--- src/rtl/audio_wave_master_if.sv ---
// Avalon-MM register bus between the wave master and the audio codec slave.
// Latency: none, plain wires; read data returns READ_LATENCY cycles after the strobe.
// Backpressure: none; the slave has no waitrequest and completes each access in its strobe cycle.
interface audio_wave_master_if;
  logic [2:0]  m_address;
  logic        m_read;
  logic        m_write;
  logic [15:0] m_writedata;
  logic [15:0] m_readdata;

  modport master (
    output m_address, m_read, m_write, m_writedata,
    input  m_readdata
  );

  modport slave (
    input  m_address, m_read, m_write, m_writedata,
    output m_readdata
  );
endinterface

--- src/rtl/audio_wave_master.sv ---
// Status-polling Avalon initiator: streams DAC pairs to the codec FIFOs and drains ADC pairs.
// Latency: 4 cycles per DAC pair, 6 cycles from poll to adc_valid (READ_LATENCY = 1).
// Backpressure: sample_ready drops while a pair is held; the ADC output has no backpressure.
module audio_wave_master #(
  parameter int READ_LATENCY = 1,
  parameter int POLL_GAP     = 4
) (
  input  logic        clk,
  input  logic        reset_n,
  input  logic        start,
  input  logic        stop,
  input  logic        adc_enable,
  input  logic        sample_valid,
  output logic        sample_ready,
  input  logic [15:0] sample_left,
  input  logic [15:0] sample_right,
  output logic        adc_valid,
  output logic [15:0] adc_left,
  output logic [15:0] adc_right,
  output logic        busy,
  output logic [31:0] pair_count,
  audio_wave_master_if.master m
);

  typedef enum logic [3:0] {
    IDLE, CLR, POLL, PWAIT, GAP, WRL, WRR, RDL, RLWAIT, RDR, RRWAIT
  } state_t;

  // Zero latency means read data is taken on the same edge that samples the strobe.
  localparam bit         RL0      = (READ_LATENCY == 0);
  localparam bit         GAP0     = (POLL_GAP == 0);
  localparam logic [7:0] RL_INIT  = 8'(READ_LATENCY - 1);
  localparam logic [7:0] GAP_INIT = 8'(POLL_GAP - 1);

  state_t      state_q;
  logic [7:0]  cnt_q;
  logic [31:0] hold_q;
  logic        hold_v_q;
  logic        stop_pend_q;
  logic        first_q;
  logic [31:0] pair_count_q;
  logic        m_read_q;
  logic        m_write_q;
  logic [2:0]  m_address_q;
  logic [15:0] m_writedata_q;
  logic        adc_valid_q;
  logic [15:0] adc_left_q;
  logic [15:0] adc_right_q;

  logic rd_fin;
  logic poll_dec;
  logic do_wr;
  logic do_rd;
  logic go_poll;
  logic take;

  assign busy         = (state_q != IDLE);
  assign sample_ready = ~hold_v_q & busy;
  assign take         = sample_valid & sample_ready;

  // Read data is present on this edge: either the strobe edge itself or the end of the wait.
  assign rd_fin   = RL0 ? (state_q inside {POLL, RDL, RDR})
                        : ((state_q inside {PWAIT, RLWAIT, RRWAIT}) && (cnt_q == 8'd0));
  assign poll_dec = rd_fin && (state_q inside {POLL, PWAIT});
  assign do_wr    = hold_v_q & ~m.m_readdata[0];
  assign do_rd    = adc_enable & ~m.m_readdata[1];

  // Every path that re-enters POLL; stop is only honoured here so an L/R pair never splits.
  assign go_poll = (state_q == CLR) || (state_q == WRR) ||
                   ((state_q == GAP) && (cnt_q == 8'd0)) ||
                   (rd_fin && (state_q inside {RDR, RRWAIT})) ||
                   (poll_dec && !do_wr && !do_rd && GAP0);

  assign m.m_read      = m_read_q;
  assign m.m_write     = m_write_q;
  assign m.m_address   = m_address_q;
  assign m.m_writedata = m_writedata_q;
  assign adc_valid     = adc_valid_q;
  assign adc_left      = adc_left_q;
  assign adc_right     = adc_right_q;
  assign pair_count    = pair_count_q;

  // Sequencer: state, holding register and all registered bus outputs.
  always_ff @(posedge clk or negedge reset_n) begin
    if (!reset_n) begin
      state_q       <= IDLE;
      cnt_q         <= 8'd0;
      hold_q        <= 32'd0;
      hold_v_q      <= 1'b0;
      stop_pend_q   <= 1'b0;
      first_q       <= 1'b0;
      pair_count_q  <= 32'd0;
      m_read_q      <= 1'b0;
      m_write_q     <= 1'b0;
      m_address_q   <= 3'd0;
      m_writedata_q <= 16'd0;
      adc_valid_q   <= 1'b0;
      adc_left_q    <= 16'd0;
      adc_right_q   <= 16'd0;
    end else begin
      m_read_q    <= 1'b0;
      m_write_q   <= 1'b0;
      adc_valid_q <= 1'b0;
      if (stop && busy) stop_pend_q <= 1'b1;
      if (take) begin
        hold_q   <= {sample_left, sample_right};
        hold_v_q <= 1'b1;
      end
      case (state_q)
        IDLE: if (start) begin
          state_q       <= CLR;
          m_write_q     <= 1'b1;
          m_address_q   <= 3'd4;
          m_writedata_q <= 16'h0001;
          pair_count_q  <= 32'd0;
          first_q       <= 1'b1;
          stop_pend_q   <= stop;
        end
        POLL, PWAIT: begin
          if (poll_dec) begin
            if (do_wr) begin
              state_q       <= WRL;
              m_write_q     <= 1'b1;
              m_address_q   <= 3'd0;
              m_writedata_q <= hold_q[31:16];
            end else if (do_rd) begin
              state_q     <= RDL;
              m_read_q    <= 1'b1;
              m_address_q <= 3'd2;
            end else if (!GAP0) begin
              state_q <= GAP;
              cnt_q   <= GAP_INIT;
            end
          end else if (state_q == POLL) begin
            state_q <= PWAIT;
            cnt_q   <= RL_INIT;
          end else begin
            cnt_q <= cnt_q - 8'd1;
          end
        end
        WRL: begin
          state_q       <= WRR;
          m_write_q     <= 1'b1;
          m_address_q   <= 3'd1;
          m_writedata_q <= hold_q[15:0];
          hold_v_q      <= 1'b0;
          pair_count_q  <= pair_count_q + 32'd1;
        end
        GAP: if (cnt_q != 8'd0) cnt_q <= cnt_q - 8'd1;
        RDL, RLWAIT: begin
          if (rd_fin) begin
            adc_left_q  <= m.m_readdata;
            state_q     <= RDR;
            m_read_q    <= 1'b1;
            m_address_q <= 3'd3;
          end else if (state_q == RDL) begin
            state_q <= RLWAIT;
            cnt_q   <= RL_INIT;
          end else begin
            cnt_q <= cnt_q - 8'd1;
          end
        end
        RDR, RRWAIT: begin
          if (rd_fin) begin
            // The slave answers one read sequence late, so the first pair after start is stale.
            adc_right_q <= m.m_readdata;
            adc_valid_q <= ~first_q;
            first_q     <= 1'b0;
          end else if (state_q == RDR) begin
            state_q <= RRWAIT;
            cnt_q   <= RL_INIT;
          end else begin
            cnt_q <= cnt_q - 8'd1;
          end
        end
        default: ;
      endcase
      if (go_poll) begin
        if (stop_pend_q || stop) begin
          state_q     <= IDLE;
          stop_pend_q <= 1'b0;
        end else begin
          state_q     <= POLL;
          m_read_q    <= 1'b1;
          m_address_q <= 3'd5;
        end
      end
    end
  end

endmodule

--- src/flat_wrapper.sv ---
// flat-port wrapper written by rule: the top's interface ports become plain ports
module audio_wave_master_flat 
#(
  parameter int READ_LATENCY = 1,
  parameter int POLL_GAP     = 4
)
  (clk, reset_n, start, stop, adc_enable, sample_valid, sample_ready, sample_left, sample_right, adc_valid, adc_left, adc_right, busy, pair_count, m_m_address, m_m_read, m_m_write, m_m_writedata, m_m_readdata);
  audio_wave_master_if m_i ();
  input  logic clk;
  input  logic reset_n;
  input  logic start;
  input  logic stop;
  input  logic adc_enable;
  input  logic sample_valid;
  output logic sample_ready;
  input  logic [15:0] sample_left;
  input  logic [15:0] sample_right;
  output logic adc_valid;
  output logic [15:0] adc_left;
  output logic [15:0] adc_right;
  output logic busy;
  output logic [31:0] pair_count;
  output wire logic [$bits(m_i.m_address)-1:0] m_m_address;
  output wire logic [$bits(m_i.m_read)-1:0] m_m_read;
  output wire logic [$bits(m_i.m_write)-1:0] m_m_write;
  output wire logic [$bits(m_i.m_writedata)-1:0] m_m_writedata;
  input wire logic [$bits(m_i.m_readdata)-1:0] m_m_readdata;
  assign m_m_address = m_i.m_address;
  assign m_m_read = m_i.m_read;
  assign m_m_write = m_i.m_write;
  assign m_m_writedata = m_i.m_writedata;
  assign m_i.m_readdata = m_m_readdata;
  audio_wave_master #(.READ_LATENCY(READ_LATENCY), .POLL_GAP(POLL_GAP)) u_core (.clk(clk), .reset_n(reset_n), .start(start), .stop(stop), .adc_enable(adc_enable), .sample_valid(sample_valid), .sample_ready(sample_ready), .sample_left(sample_left), .sample_right(sample_right), .adc_valid(adc_valid), .adc_left(adc_left), .adc_right(adc_right), .busy(busy), .pair_count(pair_count), .m(m_i));
endmodule
--- config.mk ---
export PLATFORM = ihp-sg13g2
export DESIGN_NAME = audio_wave_master_flat
export DESIGN_NICKNAME = d
export VERILOG_FILES = /design/src/rtl/audio_wave_master_if.sv /design/src/rtl/audio_wave_master.sv /design/src/flat_wrapper.sv
export SDC_FILE = /design/constraint.sdc
export NUM_CORES = 1
export LEC_CHECK = 0
export BUFFER_PORTS_ARGS = -buffer_cell sg13g2_buf_2
export CORE_UTILIZATION = 36
export CTS_BUF_LIST = sg13g2_buf_2
export CTS_CLUSTER_DIAMETER = 120
export CTS_CLUSTER_SIZE = 4
export DETAILED_ROUTE_END_ITERATION = 10
export MAX_ROUTING_LAYER = Metal4
export PLACE_DENSITY = 0.57
export SKIP_LAST_GASP = 1
export SLEW_MARGIN = 20
export SYNTH_ARGS = -nofsm -noshare
export SYNTH_HDL_FRONTEND = slang
export SYNTH_SLANG_ARGS = --single-unit
--- constraint.sdc ---
create_clock -name clk -period 1.82 [get_ports clk]
set_input_delay 0.546 -clock clk [delete_from_list [all_inputs] [get_ports clk]]
set_output_delay 0.546 -clock clk [all_outputs]
set_load 0.02 [all_outputs]
* Word level (Yosys, flattened, before mapping)
Cells that the tools add are included.
Cells by class: reductions and logical operators 32, bitwise operators 8, add/subtract/negate cells 2, equality and inequality tests 24, multiplexer cells 59
Operator list (number):
- $mux 8 | 9
- $pmux 32 s2 | 1
- $mux 16 | 3
- $pmux 16 s3 | 1
- $mux 4 | 9
- $add 32x1->32 const B | 1
- $mux 32 | 1
- $pmux 8 s4 | 1
- $mux 3 | 7
- $mux 1 | 20
- $pmux 4 s5 | 1
- $eq 4x3->1 const B | 4
- $eq 4x4->1 const B | 3
- $pmux 3 s4 | 1
- $reduce_and 6->1 | 2
- $reduce_bool 2->1 | 5
- $ne 3x3->1 const B | 3
- $eq 4x2->1 const B | 2
- $logic_not 8->1 | 1
- $ne 2x2->1 const B | 4
- $ne 4x1->1 const B | 2
- $reduce_bool 4->1 | 2
- $reduce_bool 8->1 | 1
- $sub 8x1->8 const B | 1
- other kinds (18) | 40
Word-level totals: bits in registers 133, logic and storage cells 139, output and inout port bits 88, bits of input ports 54

* Depth between registers and ports, before layout
Gate-level depths: netlist of run 1.
depth in word-level cells 8, depth in mapped cells 11, depth with buffers taken out 6

* Least setup slack after synthesis of run 1
Ideal clock, no wire load.
path kind register -> register, start point register u_core.pair_count_q[3] (netlist: u_core.pair_count[3]), end point register u_core.pair_count_q[31] (netlist: u_core.pair_count[31]), path buffers 1, clock period less this slack 1.544 ns, data arrival time 1.422 ns, data required time 1.698 ns, slack 0.276 ns, stages on the path, launching flop included 8, library setup time 0.122 ns, cells stage by stage dfrbpq_1 nand4_1 nor4_2 and4_1 buf_8 nand3_1 nor3_2 mux2_1
On the way: longest elaborated chain between the ends 2
Ends and longest elaborated chain:
- from (decl) | line audio_wave_master.sv:41 | logic [31:0] pair_count_q;
- from (signal assigned) | line audio_wave_master.sv:147 | pair_count_q <= pair_count_q + 32'd1;
- $add 32x1->32 | line audio_wave_master.sv:147
- $pmux 32 s2 | line audio_wave_master.sv:109 | case (state_q)
Every way passes these cells. A chain may end at the register's enable or synchronous reset.

* Final worst setup path of run 1
start point register u_core.state_q[2], end point output sample_ready
On the way: longest elaborated chain between the ends 2
Ends and longest elaborated chain:
- from (decl) | line audio_wave_master.sv:35 | state_t state_q;
- from (signal assigned) | line audio_wave_master.sv:86 | state_q <= IDLE;
- from (signal assigned) | line audio_wave_master.sv:111 | state_q <= CLR;
- from (signal assigned) | line audio_wave_master.sv:122 | state_q <= WRL;
- $reduce_bool 4->1 | line audio_wave_master.sv:57 | assign busy = (state_q != IDLE);
- $and 1x1->1 | line audio_wave_master.sv:58 | assign sample_ready = ~hold_v_q & busy;
- to (decl) | line flat_wrapper.sv:15 | output logic sample_ready;
Every way passes these cells.

==> results of run 1 <==
layout by cell type, fill, tap and decap left out, types with 2 or more instances in the layout:
cell	n
mux2_2	2
nor4_1	6
nor2_1	34
xnor2_1	3
and4_1	3
inv_1	28
nand3_1	28
nor3_1	9
o21ai_1	52
nand2_1	50
nor2b_1	5
buf_1	56
nor4_2	2
and3_1	2
dfrbpq_2	2
mux2_1	79
a21oi_1	15
a21o_1	7
xor2_1	5
and2_1	11
nand2b_1	9
nor2_2	2
nand4_1	10
nand2b_2	2
buf_2	197
dfrbpq_1	131
a22oi_1	17
or2_1	5
worst min-delay path by stage:
stage                                     startpoint                            end  slack (ps)  cells past startpoint
final                     u_core.first_q$_DFFE_PN0P_     u_core.adc_valid$_DFF_PN0_         260                      1
after global routing                sample_right[14]  u_core.hold_q[14]$_DFFE_PN0P_         220                      2
after CTS                 u_core.first_q$_DFFE_PN0P_     u_core.adc_valid$_DFF_PN0_         260                      1
after detailed placement  u_core.first_q$_DFFE_PN0P_     u_core.adc_valid$_DFF_PN0_         250                      1
after global placement    u_core.first_q$_DFFE_PN0P_     u_core.adc_valid$_DFF_PN0_         240                      1
after floorplan           u_core.first_q$_DFFE_PN0P_     u_core.adc_valid$_DFF_PN0_         230                      1
worst register-to-register path: cells and delay by family, from the launching register on:
kind                   cells  stage delay (ps)
and+or+nand+nor            4              570
AOI/OAI and AO/OA          1              110
DFF                        1              250
buffers and inverters      3              500
cell families (layout without fill, tap and decap cells):
family	count (synthesis)	after routing	synth area share [%]
xor+xnor	8	8	1.05
compound gates	92	92	8.10
simple gates	183	183	14.6
flops	133	133	58.9
mux	81	81	13.3
buf+inv	58	282	4.05
flip-flops by register name (all words and copies together) (netlist names):
name,cells
u_core.pair_count,32
u_core.hold_q,32
u_core.adc_left,16
u_core.first_q,1
u_core.m.m_writedata,16
u_core.state_q,4
u_core.stop_pend_q,1
u_core.m.m_write,1
u_core.m.m_read,1
u_core.m.m_address,3
u_core.adc_valid,1
u_core.cnt_q,8
u_core.hold_v_q,1
u_core.adc_right,16
area by class of cell:
class | count | area share [%]
Sequential cell | 133 | 50.2
Multi-Input combinational cell | 364 | 31.6
Timing Repair Buffer | 205 | 13.6
Clock buffer | 49 | 3.42
Inverter | 23 | 0.963
Clock inverter | 5 | 0.209
power groups by stage:
| stage | Sequential [uW] | Combinational, uW | Clock [uW] |
|---|---|---|---|
| floorplan | 6670 | 1570 | 0 |
| global placement | 6400 | 3000 | 0 |
| detailed placement | 6410 | 3050 | 0 |
| CTS | 6360 | 3060 | 1280 |
| global route | 6460 | 3310 | 1420 |
| finish | 6350 | 3030 | 1250 |
what timing repair did:
| action | 4_1_cts | 5_1_grt |
|---|---|---|
| hold buffers | 0 | 0 |
| endpoints found under the setup margin | 1 | 2 |
| resized for setup | 3 | 2 |
layer usage:
layer   GRT usage, %  share of wire, %  vias to the layer above
Metal5             -                 0                        -
Metal4         0.341               3.3                        0
Metal3          10.9                44                       97
Metal2          16.6                53                     2142
Metal1             -                 -                     2472
stage by stage:
stage	worst slack [ps]	hold slack (ps)	cell area, um^2	power (uW)
floorplan	276	230	11100	8230
global placement	175	244	12500	9400
detailed placement	127	249	12500	9460
CTS	50.1	262	13000	10700
global route	0.529	220	13000	11200
finish	131	260	13000	10600
==> run metrics, run 1 <==
status=finished with violations; failing checks=fanout limit; WL Metal3=9.91 mm; fin util=42.8%; Int Pwr=7700 uW; r2r worst-path depth=8; post-route setup TNS=0 ps; RSZ-0062 raised after global routing=no; DRT Pass-1 Iters=4; clock skew=33.2 ps; worst reg2reg setup slack=250 ps; critical path's slowest cell=dfrbpq_1; Worst Path Buf+Inv=1; Synth Cell Area=0.0111 mm^2; WL final=22.5 mm; Synth Warn #=1; core footprint=0.0304 mm^2; Sw Pwr=2930 uW; share of cells above drive strength 1=27.0%; Final Hold Viols=0; FILL cells=1853; Synth Register Bits=133; switching share of power=27.6%; CTS tree=done; sequential fraction of the synthesis area=58.9%; Slew HR=86.9%; CP max stage delay=280 ps; Most used DFF post-synth=dfrbpq_1; Post-DP HPWL=17.2 mm; initial core utilization=36.4%; footprint of the multi-input gates=0.00411 mm^2; max-fanout violation count=1; placed cells=725; clock slew at the register clock pins of the worst setup and hold paths=60 ps; total gr overflow=0; Placement Rows=46; RR Startpoint=u_core.state_q[1]$_DFFE_PN0P_; DRT Metal2 WL=11.8 mm; synthesis-to-finish area growth=17.5%; DRT antenna net count=0; most frequent CP cell=nor2_2; Hold Path Class=flip-flop to flip-flop; die height=210 um; global-route wire length before repair=34.3 mm; Stages on worst setup path=4; delay-heaviest family, CP=simple AND/OR/NAND/NOR gates; Yosys top cell by area=dfrbpq_1; num tapcells=0; Non-Filler Instances=779; Max Transition Viols Final=0; syn nets=609; maximum root-to-sink buffer count=3; Vias/cell=6.05; Max Clk Rate=592 MHz; CTS H-Tree Depth=5; Leakage=1.15 uW; Worst VDD drop=9.77 mV; top cell type's share of synthesized area=58.9%; critical path, cell by cell=nor2_2, and2_2, nor2_2, buf_2; critical path data arrival time=1140 ps; Ports=142; largest net degree at the start of global routing=17; crit path to=sample_ready; antenna violations before repair=0; worst skew pair latency=440 ps; CTS Sinks=133; Tcrit/Tclk final=92.8%; DRC violations left=0; Total GRT Usage=9.43%; Register Area=0.00652 mm^2; combinational share of power=28.5%; # setup viols final=0; # port buffers=141; die area=0.0442 mm^2; Worst Path Max Fanout=7; Post-synth top cells=dfrbpq_1, mux2_1, o21ai_1; Gate Count Post-Synth=555; minimum clock period=1690 ps; Antenna Cells=0; Die X-Extent=210 um; critical path data required time=1270 ps; share of total power in sequential cells=59.7%; Slew @ Worst Pin=328 ps; max-cap violation count=0; r2r endpoint=u_core.m.m_writedata[9]$_DFFE_PN0P_; clk root buf=buf_2; vias in the first global route=5017; CP startpoint=u_core.state_q[2]$_DFFE_PN0P_; CP endpoint kind=output pin; pwr/cell area=818 mW/mm^2; routed vias=4711; postcts setup bufs=0; Avg Inst Size Synth=19.9 um^2; nets@finish=830; Wirelength per Cell=28.9 um; top post-synthesis cells by area=dfrbpq_1, mux2_1, o21ai_1; WL Metal4=737 um; most common cell in the netlist=dfrbpq_1; initial DRC count=256; post-synth cell types=33; global placement routability congestion=0.691; Setup CP Type=flip-flop to output pin; clock power share=11.8%; CTS buffer count=49; crit path launch type=flip-flop
Power figures use the tool's default switching activity.
==> run 2: changes to the inputs <==
Settings changed: PLACE_DENSITY 0.57 to 0.6.
Clock period 1.82 ns to 1.45 ns, I/O delays scaled along.
==> run 2 against run 1 <==
Against the previous run: the run still ends with fanout limit unresolved; total power increased by 29%; wire length increased by 5.2%; first-iteration DRC count increased by 5.9%; sequential share of layout area decreased by 2.3 points; clock power increased by 30%; cell count increased by 6.7%.
==> run metrics, run 2 (synthesis gave the netlist of run 1 again) <==
status=finished with violations; failing checks=fanout limit; CP startpoint=u_core.state_q[2]$_DFFE_PN0P_; Placement Rows=46; hold_buf cts=0; CP max stage delay=220 ps; worst reg2reg setup slack=20 ps; Max Transition Viols Final=0; DRT antenna net count=0; minimum clock period=1440 ps; total gr overflow=0; Vias/cell=5.98; Die X-Extent=210 um; critical path data required time=1020 ps; die height=210 um; most frequent CP cell=nor2_2; Tcrit/Tclk final=99.1%; CTS Sinks=133; max-cap violation count=0; critical path data arrival time=1000 ps; Slew HR=90.4%; Min Hold Slack=199 ps; r2r endpoint=u_core.pair_count[31]$_DFFE_PN0P_; RR Startpoint=u_core.state_q[3]$_DFFE_PN0P_; Antenna Cells=0; WL Metal4=568 um; vias in the first global route=5313; Worst VDD drop=10.5 mV; FILL cells=1855; share of cells above drive strength 1=31.2%; clock slew at the register clock pins of the worst setup and hold paths=60 ps; Stages on worst setup path=4; RSZ-0062 raised after global routing=yes; # setup viols final=0; global-route wire length before repair=36.8 mm; Worst Path Max Fanout=3; CP endpoint kind=output pin; worst skew pair latency=440 ps; dpl cell area=0.0129 mm^2; Leakage=1.11 uW; critical path's slowest cell=dfrbpq_2; fin util=44.9%; pwr/cell area=1010 mW/mm^2; initial DRC count=271; DRT Pass-1 Iters=4; max-fanout violation count=1; synthesis-to-finish area growth=23.3%; r2r worst-path depth=8; WL Metal3=10.8 mm; Final Hold Viols=0; nets@finish=880; clk root buf=buf_2; Hold Path Class=primary input to flip-flop; CTS buffer count=49; initial core utilization=36.4%; routed vias=4966; core footprint=0.0304 mm^2; # port buffers=141; maximum root-to-sink buffer count=3; DRC violations left=0; crit path to=sample_ready; Ports=142; most frequent cells in the layout=buf_2, dfrbpq_1, mux2_1; clock skew=30.1 ps; CTS H-Tree Depth=5; CTS tree=done; Setup CP Type=flip-flop to output pin; die area=0.0442 mm^2; Max Clk Rate=696 MHz; crit path launch type=flip-flop; delay-heaviest family, CP=simple AND/OR/NAND/NOR gates; global placement routability congestion=0.702; largest net degree at the start of global routing=17; num tapcells=0; DRT Metal2 WL=12.3 mm; Wirelength per Cell=28.5 um; antenna violations before repair=0; Total GRT Usage=9.94%; Worst Path Buf+Inv=1; Post-DP HPWL=18.0 mm; Slew @ Worst Pin=241 ps; most common cell after layout, fill and taps aside=buf_2; final instance area=0.0136 mm^2; WL final=23.7 mm; critical path, cell by cell=nor2_2, and2_2, nor2_2, buf_8
## run 2: per-layer routing
metal | vias up | GRT usage (%) | share of wire (%)
Metal5 | - | - | 0
Metal4 | 0 | 0.311 | 2.4
Metal3 | 100 | 11.8 | 46
Metal2 | 2281 | 17.1 | 52
Metal1 | 2585 | - | -
## run 2: per-stage QoR
step	setup slack, ps	power (uW)	std cells	setup TNS, ps
final	13.4	13700	831	0
after global routing	-98.8	14500	831	-735
after CTS	-16.7	13700	819	-27.7
after detailed placement	11.6	12100	756	0
after global placement	44.3	11900	756	0
after floorplan	-77.7	10300	555	-150
## run 2: area by class of cell
| cell class | count | area (um^2) | share of cell area [%] |
|---|---|---|---|
| Clock buffer | 51 | 463 | 3.39 |
| Clock inverter | 5 | 27.2 | 0.200 |
| Inverter | 23 | 125 | 0.918 |
| Multi-Input combinational cell | 364 | 4170 | 30.6 |
| Sequential cell | 133 | 6530 | 47.9 |
| Timing Repair Buffer | 255 | 2330 | 17.1 |
## run 2: power breakdown
group | total [uW] | switching [uW] | internal (uW)
Clock | 1620 | 922 | 699
Combinational | 4190 | 2180 | 2010
Sequential | 7900 | 691 | 7210
Total | 13700 | 3790 | 9920
## run 2: worst min path at each step
stage                                     from  cells past startpoint                             to
finish                         sample_right[5]                      2   u_core.hold_q[5]$_DFFE_PN0P_
global route                   sample_right[5]                      2   u_core.hold_q[5]$_DFFE_PN0P_
CTS                             sample_left[1]                      2  u_core.hold_q[17]$_DFFE_PN0P_
detailed placement  u_core.first_q$_DFFE_PN0P_                      1     u_core.adc_valid$_DFF_PN0_
global placement    u_core.first_q$_DFFE_PN0P_                      1     u_core.adc_valid$_DFF_PN0_
floorplan           u_core.first_q$_DFFE_PN0P_                      1     u_core.adc_valid$_DFF_PN0_
## run 2: what timing repair did
item,4_1_cts,5_1_grt
pin swaps,2,10
resized for setup,8,16
setup endpoints to repair,4,76
setup buffers,7,12
